===== config.mk =====
export PLATFORM = asap7
export DESIGN_NAME = lfsr_gen
export DESIGN_NICKNAME = d
export VERILOG_FILES = /design/src/rtl/lfsr_gen.sv
export SDC_FILE = /design/constraint.sdc
export NUM_CORES = 1
export LEC_CHECK = 0
export ABC_CLOCK_PERIOD_IN_PS = 299
export BUFFER_PORTS_ARGS = -buffer_cell BUFx3_ASAP7_75t_R
export CELL_PAD_IN_SITES_DETAIL_PLACEMENT = 1
export CELL_PAD_IN_SITES_GLOBAL_PLACEMENT = 2
export CORE_MARGIN = 2
export CORE_UTILIZATION = 34
export CORNER = TC
export CTS_CLUSTER_DIAMETER = 50
export DETAILED_ROUTE_END_ITERATION = 6
export PLACE_DENSITY_LB_ADDON = 0.05
export SLEW_MARGIN = 20
export SYNTH_ARGS = -nofsm -noshare
export SYNTH_HDL_FRONTEND = slang
export SYNTH_SLANG_ARGS = --single-unit

===== constraint.sdc =====
# times in ps, capacitances in fF
create_clock -name clk -period 299 [get_ports clk]
set_input_delay 59.8 -clock clk [delete_from_list [all_inputs] [get_ports clk]]
set_output_delay 59.8 -clock clk [all_outputs]
set_load 10 [all_outputs]

===== src/rtl/lfsr_gen.sv =====
// lfsr_gen: XNOR Galois LFSR word generator with a valid/ready output port.
// Every output word is STRIDE LFSR steps after the previous one. A seed can be
// loaded at any time, and an all-ones seed (the XNOR lock-up state) is replaced
// by SEED.
module lfsr_gen #(
    parameter int unsigned       WIDTH  = 16,
    parameter logic [WIDTH-1:0]  TAPS   = 16'hA010,
    parameter logic [WIDTH-1:0]  SEED   = 16'hABCD,
    parameter int unsigned       OUT_W  = 16,
    parameter int unsigned       STRIDE = 1
) (
    input  logic              clk,
    input  logic              rst_b,
    input  logic              en,
    input  logic              load,
    input  logic [WIDTH-1:0]  seed_in,
    input  logic              out_ready,
    output logic              out_valid,
    output logic [OUT_W-1:0]  out_data,
    output logic [WIDTH-1:0]  lfsr_q,
    output logic              lockup
);

    localparam int unsigned CNT_W = 8;
    localparam logic [CNT_W-1:0] STRIDE_C = CNT_W'(STRIDE);

    typedef enum logic [1:0] {
        IDLE  = 2'd0,
        STEP  = 2'd1,
        VALID = 2'd2
    } state_t;

    state_t           state;
    logic [CNT_W-1:0] cnt;
    logic [CNT_W-1:0] cnt_inc;
    logic [WIDTH-1:0] lfsr_nxt;
    logic             seed_bad;

    // One LFSR step: the MSB feeds bit 0 and is XNORed into every tapped bit.
    // The step is invertible and all-ones is its only fixed point, so any
    // other state can never reach all-ones.
    always_comb begin
        lfsr_nxt    = '0;
        lfsr_nxt[0] = lfsr_q[WIDTH-1];
        for (int i = 1; i < int'(WIDTH); i++) begin
            if (TAPS[i]) begin
                lfsr_nxt[i] = ~(lfsr_q[i-1] ^ lfsr_q[WIDTH-1]);
            end else begin
                lfsr_nxt[i] = lfsr_q[i-1];
            end
        end
    end

    assign cnt_inc  = cnt + CNT_W'(1);
    assign seed_bad = &seed_in;
    assign out_data = lfsr_q[OUT_W-1:0];

    // Control FSM, step counter, LFSR state and registered flags.
    always_ff @(posedge clk or negedge rst_b) begin
        if (!rst_b) begin
            state     <= IDLE;
            cnt       <= '0;
            lfsr_q    <= SEED;
            out_valid <= 1'b0;
            lockup    <= 1'b0;
        end else begin
            lockup <= 1'b0;
            if (load) begin
                // A load overrides everything and discards any pending word.
                lfsr_q    <= seed_bad ? SEED : seed_in;
                lockup    <= seed_bad;
                out_valid <= 1'b0;
                cnt       <= '0;
                state     <= en ? STEP : IDLE;
            end else begin
                case (state)
                    IDLE: begin
                        out_valid <= 1'b0;
                        if (en) begin
                            state <= STEP;
                            cnt   <= '0;
                        end
                    end
                    STEP: begin
                        // With en low the state, the counter and the LFSR all hold.
                        if (en) begin
                            lfsr_q <= lfsr_nxt;
                            cnt    <= cnt_inc;
                            if (cnt_inc == STRIDE_C) begin
                                state     <= VALID;
                                out_valid <= 1'b1;
                            end
                        end
                    end
                    VALID: begin
                        // The word is held until it is consumed, whatever en does.
                        // The transfer step counts as the first step of the next word.
                        if (out_ready) begin
                            lfsr_q <= lfsr_nxt;
                            if (!en) begin
                                state     <= IDLE;
                                out_valid <= 1'b0;
                                cnt       <= '0;
                            end else if (STRIDE == 1) begin
                                state     <= VALID;
                                out_valid <= 1'b1;
                                cnt       <= CNT_W'(1);
                            end else begin
                                state     <= STEP;
                                out_valid <= 1'b0;
                                cnt       <= CNT_W'(1);
                            end
                        end
                    end
                    default: begin
                        state     <= IDLE;
                        out_valid <= 1'b0;
                        cnt       <= '0;
                    end
                endcase
            end
        end
    end

endmodule


# == Word-level counts from Yosys, hierarchy flattened ==
# Cells that the tools add are included.
# word_totals
ff_bits,28
input_bits,21
out_inout_bits,34
# classes
n_eq_ne,7
mux,26
bitwise_logic,6
addsub,1
reduce_logical,7
# ops
op,n
16-bit 2-to-1 mux,4
8-bit 2-to-1 mux,4
16-bit one-hot mux with 2 select lines,1
8-bit one-hot mux with 3 select lines,1
16-bit AND reduction,1
2-bit 2-to-1 mux,6
"3-bit != test, second input constant",4
3-bit AND reduction,3
"8-bit by 1-bit adder with 8-bit output, second input constant",1
"8-bit by 1-bit == test with 1-bit output, second input constant",1
1-bit 2-to-1 mux,8
2-bit one-hot mux with 3 select lines,1
4-bit AND reduction,1
1-bit NOT,3
3-bit nonzero test,1
1-bit bitwise XOR,3
"2-bit by 1-bit == test with 1-bit output, second input constant",1
"2-bit == test, second input constant",1
2-bit logical NOT,1
1-bit one-hot mux with 2 select lines,1

# == Longest topological paths before layout ==
# Gate-level depths: netlist of the first run.
# logic_depth
ltp_word,6
mapped_depth,7
ltp_nobuf,5

# == Worst setup path after synthesis of the first run ==
# No wires, ideal clock.
# synth_path
path_kind,reg-to-reg
startpoint,reg state[0]
endpoint,reg lfsr_q[1]
setup_ps,27.8
required_time_ps,271.2
setup_slack_ps,33.5
arrival_ps,237.7
synth_period_minus_slack_ps,265.5
n_path_buf,1
path_stages_with_launch,7
cell_sequence,DFFASRHQNx1 INVx2 AND3x1 NOR3x1 BUFx3 OR3x1 OAI21x1
# synth_via
elab_chain_len,3
# synth_lines
item,line,text
"start, declared",33,state_t state;
"start signal, assigned",74,state <= en ? STEP : IDLE;
2-bit == test / 2-bit by 1-bit == test with 1-bit output (equally long branches),76,case (state)
3-bit != test (no line) (tied with other cells),-,
3-bit AND reduction (no line) / 16-bit 2-to-1 mux (equally long branches),-,
"end signal, assigned",70,lfsr_q <= seed_bad ? SEED : seed_in;
"end signal, assigned",87,lfsr_q <= lfsr_nxt;
"end signal, assigned",99,lfsr_q <= lfsr_nxt;
"end, declared",20,"output logic [WIDTH-1:0] lfsr_q,"
# Parallel ways exist; a longest one is shown, timed or not.
# A chain may end at the register's enable or synchronous reset.

# == Worst setup path after layout of the first run ==
# layout_path
startpoint,reg state[0]
endpoint,reg lfsr_q[13]
# The elaborated chain is that of the path after synthesis.

==> results.sh, run 1 <==
export IMPL_die_height_um=12.84
export IMPL_use_m2_pct=11.08
export IMPL_synth_cell_types=31
export IMPL_holdBufCountCts=0
export IMPL_wl_m4_um=42
export IMPL_netlist_area_um2=26.55
export IMPL_viasPerCell=6.213
export IMPL_powerDensity_nw_per_um2=19620
export IMPL_synth_yosys_warnings=1
export IMPL_timing_rr_start="state[0]$_DFFE_PN0P_"
export IMPL_cts_resized=0
export IMPL_grtUsagem3_pct=9.841
export IMPL_setup_tns_ps=0
export IMPL_synth_compound_area_share_pct=26.08
export IMPL_end_kind="flop"
export IMPL_syn2layout_area_growth_pct=25.15
export IMPL_cp_cell_sequence="INVx2 -> AND3x1 -> OR3x1 -> OA211x2 -> AOI21x1"
export IMPL_cp_start_kind="flop"
export IMPL_io_buffer_count=54
export IMPL_firstDrtPassIters=3
export IMPL_r2r_cells=5
export IMPL_ys_seq_area_share_pct=39.98
export IMPL_maxSlewHeadroom_pct=68.17
export IMPL_syn_avg_cell_area_um2=0.1341
export IMPL_clock_root_buffer="BUFx2"
export IMPL_syn_inst=198
export IMPL_critPathKind="reg2reg"
export IMPL_grt_pass1_vias=1969
export IMPL_h_tree_depth=1
export IMPL_postCtsSetupBuffers=0
export IMPL_pre_cts_slack_ps=23.99
export IMPL_grt_util_all_layers_pct=4.929
export IMPL_fin_worst_skew_ps=6.439
export IMPL_clock_sinks=28
export IMPL_initial_core_util_pct=35.13
export IMPL_drc=0
export IMPL_cts_tree="built"
export IMPL_diodes=0
export IMPL_leakage_nw=22.62
export IMPL_grt_first_pass_wirelength_um=1061
export IMPL_finalPower_mw=0.6521
export IMPL_drive_gt1_share_pct=38.49
export IMPL_rsz0062_at_grt="false"
export IMPL_maxCapViolCount=0
export IMPL_cpLargestDelayFamily="simple AND/OR/NAND/NOR gates"
export IMPL_worstMarginPinSlew_ps=101.8
export IMPL_row_count=32
export IMPL_dr_total_vias=2044
export IMPL_crit_arrival_ps=313
export IMPL_status="complete, no violations"
export IMPL_clk_latency_ps=55
export IMPL_wl_per_cell_um=2.021
export IMPL_grt_max_degree=32
export IMPL_hpwl_um=527.1
export IMPL_wl_m3_um=323
export IMPL_clock_fmax_ghz=3.626
export IMPL_min_period_ps=275.8
export IMPL_synthSimpleGateAreaFrac_pct=20.43
export IMPL_die_area_um2=164.8
export IMPL_worst_slack_ps=23.21
export IMPL_die_w_um=12.84
export IMPL_dr_first_iter_drc_count=24
export IMPL_synth_comb_area_leader="compound AO/OA/AOI/OAI gates"
export IMPL_synthXorXnorAreaFrac_pct=1.812
export IMPL_cts_buffers_inserted=3
export IMPL_overflow=0
export IMPL_irDropWorstVdd_mv=4.825
export IMPL_drv_slew=0
export IMPL_wl_um=665
export IMPL_clk_pin_slew_ps=52
export IMPL_core_area_um2=75.58
export IMPL_n_fill_cell=499
export IMPL_cpMaxStageDelayCell="DFFASRHQNx1"
export IMPL_fin_crit_sh_pct=92.24
export IMPL_finalHoldViolCount=0
export IMPL_ant_nets=0
export IMPL_cp_required_ps=336
export IMPL_r2r_slack_ps=23
export IMPL_cp_num_buf_inv=1
export IMPL_grt_use_m4_pct=1.425
export IMPL_rr_endpoint="lfsr_q[13]$_DFFE_PN1P_"
export IMPL_ios=55
export IMPL_clockBufferDepth=2
export IMPL_max_stage_delay_ps=76
export IMPL_nets=287
export IMPL_synth_adder_area_share_pct=0
export IMPL_gp_congestion=0.5360
export IMPL_cp_max_fo=13
export IMPL_holdWs_ps=5.566
export IMPL_busiest_layer="M2"
export IMPL_finalSetupViolCount=0
export IMPL_hold_class="in2async"
export IMPL_wl_m2_um=269
export IMPL_ys_ff_latch=28
==> Yosys cell counts, drive strengths merged <==
master	count	area (µm²)
AND3	6	0.5395
OA211	10	1.166
AO22	1	0.1312
NAND2	20	1.750
INV	22	1.006
DFFASRHQN	28	10.61
OAI22	3	0.4374
TIEHI	1	0.04374
OR5	1	0.1166
OR4	2	0.2041
AND4	4	0.4082
AND5	2	0.4082
NOR3	1	0.1604
NOR2	3	0.2624
AOI21	12	1.400
AND2	4	0.3499
XNOR2	1	0.1604
AO21	10	0.8748
OR2	2	0.1750
OA21	14	1.429
AOI221	1	0.2041
BUF	25	2.056
XOR2	2	0.3208
OAI21	11	1.283
OR3	12	1.050
==> power breakdown <==
group	total [mW]	switching (mW)	internal, mW	leakage (nW)
clock	0.0474	0.0354	0.0120	0.281
combinational	0.433	0.287	0.146	17.7
sequential	0.172	0.0373	0.134	4.63
total	0.652	0.360	0.292	22.6
==> kinds of logic after synthesis <==
group,after synthesis
compound gates,62
simple gates,57
buf+inv,47
other cells,1
xor+xnor,3
flops,28
==> worst max path at each step <==
stage	end	cells after the start	from	slack, ps
3_5_place_dp	lfsr_q[13]$_DFFE_PN1P_	5	state[0]$_DFFE_PN0P_	24
5_1_grt	lfsr_q[13]$_DFFE_PN1P_	5	state[0]$_DFFE_PN0P_	10
3_3_place_gp	lfsr_q[11]$_DFFE_PN1P_	5	state[0]$_DFFE_PN0P_	29
2_1_floorplan	lfsr_q[1]$_DFFE_PN0P_	6	state[0]$_DFFE_PN0P_	34
4_1_cts	lfsr_q[13]$_DFFE_PN1P_	5	state[0]$_DFFE_PN0P_	20
6_report	lfsr_q[13]$_DFFE_PN1P_	5	state[0]$_DFFE_PN0P_	23
==> final cells by class <==
class | count | area (µm²) | share of cell area [%]
clock buffer | 3 | 0.2187 | 0.6582
clock inverter | 1 | 0.07290 | 0.2194
inverter | 22 | 1.006 | 3.028
multi-input combinational | 122 | 12.83 | 38.61
sequential | 28 | 10.61 | 31.94
tap | 64 | 1.866 | 5.617
tie | 28 | 1.225 | 3.686
timing repair buffer | 61 | 5.395 | 16.24
==> cell usage in the layout (no fill, tap or decap), drive strengths merged, types with 3 or more instances in the layout <==
cell,synthesis,final
AND2,4,4
AND3,6,6
AND4,4,4
AO21,10,10
AOI21,12,12
BUF,25,64
DFFASRHQN,28,28
INV,22,23
NAND2,20,20
NOR2,3,3
OA21,14,14
OA211,10,10
OAI21,11,11
OAI22,3,3
OR3,12,12
TIEHI,1,28
==> through the flow <==
step / utilization [%] / std cells / cell area [µm²]
2_1_floorplan: - / 225 / 27.73
3_3_place_gp: 43.58 / 325 / 32.94
3_5_place_dp: 43.58 / 325 / 32.94
4_1_cts: 43.96 / 329 / 33.23
5_1_grt: 43.96 / 329 / 33.23
6_report: 43.96 / 329 / 33.23
==> per-layer routing <==
metal | vias to the layer above | part of all wire [%]
M4 | 29 | 6.3
M2 | 1152 | 40
M3 | 94 | 49
M1 | 769 | -
M5 | 0 | 4.4
M6 | 0 | 0
M7 | - | 0
==> flip-flops by register name, indices dropped and copies added (netlist names) <==
signal     count
out_valid      1
lockup         1
cnt            8
lfsr_q        16
state          2
(Power assumes the default switching activity.)
==> run 2, diff against run 1 <==
--- a/config.mk
+++ b/config.mk
@@ -5,6 +5,7 @@
 export SDC_FILE = /design/constraint.sdc
 export NUM_CORES = 1
 export LEC_CHECK = 0
+export ABC_AREA = 1
 export ABC_CLOCK_PERIOD_IN_PS = 299
 export BUFFER_PORTS_ARGS = -buffer_cell BUFx3_ASAP7_75t_R
 export CELL_PAD_IN_SITES_DETAIL_PLACEMENT = 1
@@ -14,7 +15,9 @@
 export CORNER = TC
 export CTS_CLUSTER_DIAMETER = 50
 export DETAILED_ROUTE_END_ITERATION = 6
+export GPL_TIMING_DRIVEN = 0
 export PLACE_DENSITY_LB_ADDON = 0.05
+export SKIP_CTS_REPAIR_TIMING = 1
 export SLEW_MARGIN = 20
 export SYNTH_ARGS = -nofsm -noshare
 export SYNTH_HDL_FRONTEND = slang
==> results.sh, run 2 <==
export IMPL_finalCoreUtilization_pct=45.74
export IMPL_end_kind="output pin"
export IMPL_yosysMostFrequentCell="INVx1"
export IMPL_row_count=33
export IMPL_timing_rr_start="state[0]$_DFFE_PN0P_"
export IMPL_r2r_slack_ps=19
export IMPL_grt_first_pass_wirelength_um=1130
export IMPL_leakage_nw=27.34
export IMPL_setup_tns_ps=0
export IMPL_die_w_um=13.12
export IMPL_clock_sinks=28
export IMPL_regMostFlops="lfsr_q"
export IMPL_overflow=0
export IMPL_nets=340
export IMPL_fin_worst_skew_ps=6.081
export IMPL_maxSlewHeadroom_pct=67.25
export IMPL_io_buffer_count=54
export IMPL_rr_endpoint="lfsr_q[5]$_DFFE_PN0P_"
export IMPL_critPathKind="reg2out"
export IMPL_core_area_um2=80.35
export IMPL_cpLargestDelayFamily="buffers and inverters"
export IMPL_n_fill_cell=589
export IMPL_cp_start_kind="flop"
export IMPL_syn_inst=230
export IMPL_h_tree_depth=1
export IMPL_busiest_layer="M2"
export IMPL_viasPerCell=5.661
export IMPL_ys_ff_latch=28
export IMPL_netlist_area_um2=28.26
export IMPL_fin_crit_sh_pct=93.76
export IMPL_clk_pin_slew_ps=50
export IMPL_ys_seq_area_share_pct=37.56
export IMPL_finalHoldViolCount=0
export IMPL_biggestRegsByFlops="lfsr_q (16), cnt (8), state (2)"
export IMPL_clock_fmax_ghz=3.567
export IMPL_largest_register_ff_count=16
export IMPL_async_reset_ff_share_pct=100.0
export IMPL_cp_max_fo=6
export IMPL_grt_pass1_vias=2147
export IMPL_powerDensity_nw_per_um2=23480
export IMPL_finalPower_mw=0.8632
export IMPL_dr_total_vias=2174
export IMPL_yosys_top_cells_count="INVx1, AO21x1, DFFASRHQNx1, NAND2x1, BUFx2"
export IMPL_syn_avg_cell_area_um2=0.1229
export IMPL_crit_arrival_ps=221
export IMPL_grt_max_degree=29
export IMPL_status="complete, no violations"
export IMPL_clock_root_buffer="BUFx2"
export IMPL_irDropWorstVdd_mv=5.387
export IMPL_wl_um=712
export IMPL_cp_cell_sequence="BUFx2 -> INVx2 -> BUFx2 -> BUFx3"
export IMPL_cp_required_ps=239
export IMPL_worstMarginPinSlew_ps=104.8
export IMPL_max_stage_delay_ps=63
export IMPL_crit_top_cell="BUFx2"
export IMPL_rsz0062_at_grt="false"
export IMPL_drv_slew=0
export IMPL_hold_class="in2async"
export IMPL_die_height_um=13.12
export IMPL_cts_tree="built"
export IMPL_synthTopCellsByArea="DFFASRHQNx1, AO21x1, NAND2x1"
export IMPL_maxCapViolCount=0
export IMPL_min_period_ps=280.4
export IMPL_synthFlopType="DFFASRHQNx1"
export IMPL_grtUsagem3_pct=9.130
export IMPL_yosys_area_top_type_share_pct=37.56
export IMPL_diodes=0
export IMPL_yosysTopAreaCell="DFFASRHQNx1"
export IMPL_crit_path_end="out_data[15]"
export IMPL_crit_cells=4
export IMPL_cts_buffers_inserted=3
export IMPL_ios=55
export IMPL_cp_num_buf_inv=4
export IMPL_wl_per_cell_um=1.854
export IMPL_clockBufferDepth=2
export IMPL_synth_yosys_warnings=1
export IMPL_mostFrequentLayoutCells="BUFx3, INVx1, AO21x1"
export IMPL_die_area_um2=172.0
export IMPL_synth_cell_types=31
export IMPL_firstDrtPassIters=3
export IMPL_finalSetupViolCount=0
export IMPL_final_area_um2=36.76
export IMPL_syn2layout_area_growth_pct=30.08
export IMPL_dpl_cell_area_um2=36.09
export IMPL_grt_use_m4_pct=2.272
export IMPL_initial_core_util_pct=35.17
export IMPL_clk_latency_ps=54
export IMPL_drive_gt1_share_pct=36.48
export IMPL_use_m2_pct=11.72
export IMPL_cp_startpoint="lfsr_q[15]$_DFFE_PN1P_"
export IMPL_ant_nets=0
export IMPL_dr_first_iter_drc_count=74
export IMPL_cpMaxStageDelayCell="DFFASRHQNx1"
export IMPL_grt_util_all_layers_pct=5.014
export IMPL_gp_congestion=0.5389
export IMPL_drc=0
export IMPL_r2r_cells=8
export IMPL_hpwl_um=579.6
export IMPL_mostFrequentLayoutCell="BUFx3"
run 2: cell count changes after synthesis, moves of 8 or more:
cell / delta
AO21x1: +20
INVx1: +13
NOR2x1: +13
OA211x2: -10
OR3x1: -10
OA21x2: -9
AOI21x1: -8
run 2: worst min path at each step:
stage / to / slack, ps / cells past startpoint
CTS: cnt[3]$_DFFE_PN0P_ / 6 / 1
global placement: lfsr_q[13]$_DFFE_PN1P_ / 57 / 1
floorplan: lfsr_q[0]$_DFFE_PN1P_ / 33 / 0
global route: cnt[3]$_DFFE_PN0P_ / 6 / 1
detailed placement: lfsr_q[13]$_DFFE_PN1P_ / 57 / 1
finish: cnt[3]$_DFFE_PN0P_ / 5 / 1
run 2: logic make-up after synthesis:
kind of cell | synth area share [%]
simple gates | 24.92
compound gates | 22.39
other cells | 0.1548
buf+inv | 13.83
xor+xnor | 1.135
flops | 37.56
run 2: where the power goes:
group,internal (mW),switching (mW),total (mW)
sequential,0.147,0.0302,0.178
combinational,0.217,0.412,0.629
clock,0.0217,0.0346,0.0563
total,0.386,0.477,0.863
run 2: per-stage QoR:
stage | hold slack, ps | std cells | setup slack [ps]
after floorplan | 33.13 | 257 | 36.83
after global placement | 56.73 | 377 | 13.91
after detailed placement | 56.69 | 377 | 15.51
after CTS | 6.445 | 381 | 2.691
after global routing | 5.901 | 384 | 4.814
final | 5.189 | 384 | 18.65
run 2: layer usage:
layer	routed length, µm	up-vias
M2	315	1184
M1	-	867
M7	0	-
M3	310	96
M4	59	27
M5	26	0
M6	0	0
run 2: cell type report:
class	instances	area [µm²]	area share [%]
Multi-Input combinational cell	138	13.69	37.25
Sequential cell	28	10.61	28.88
Timing Repair Buffer	57	4.986	13.57
Tie cell	28	1.225	3.332
Tap cell	66	1.925	5.236
Inverter	37	1.735	4.720
Buffer	26	2.187	5.950
Clock buffer	4	0.3937	1.071
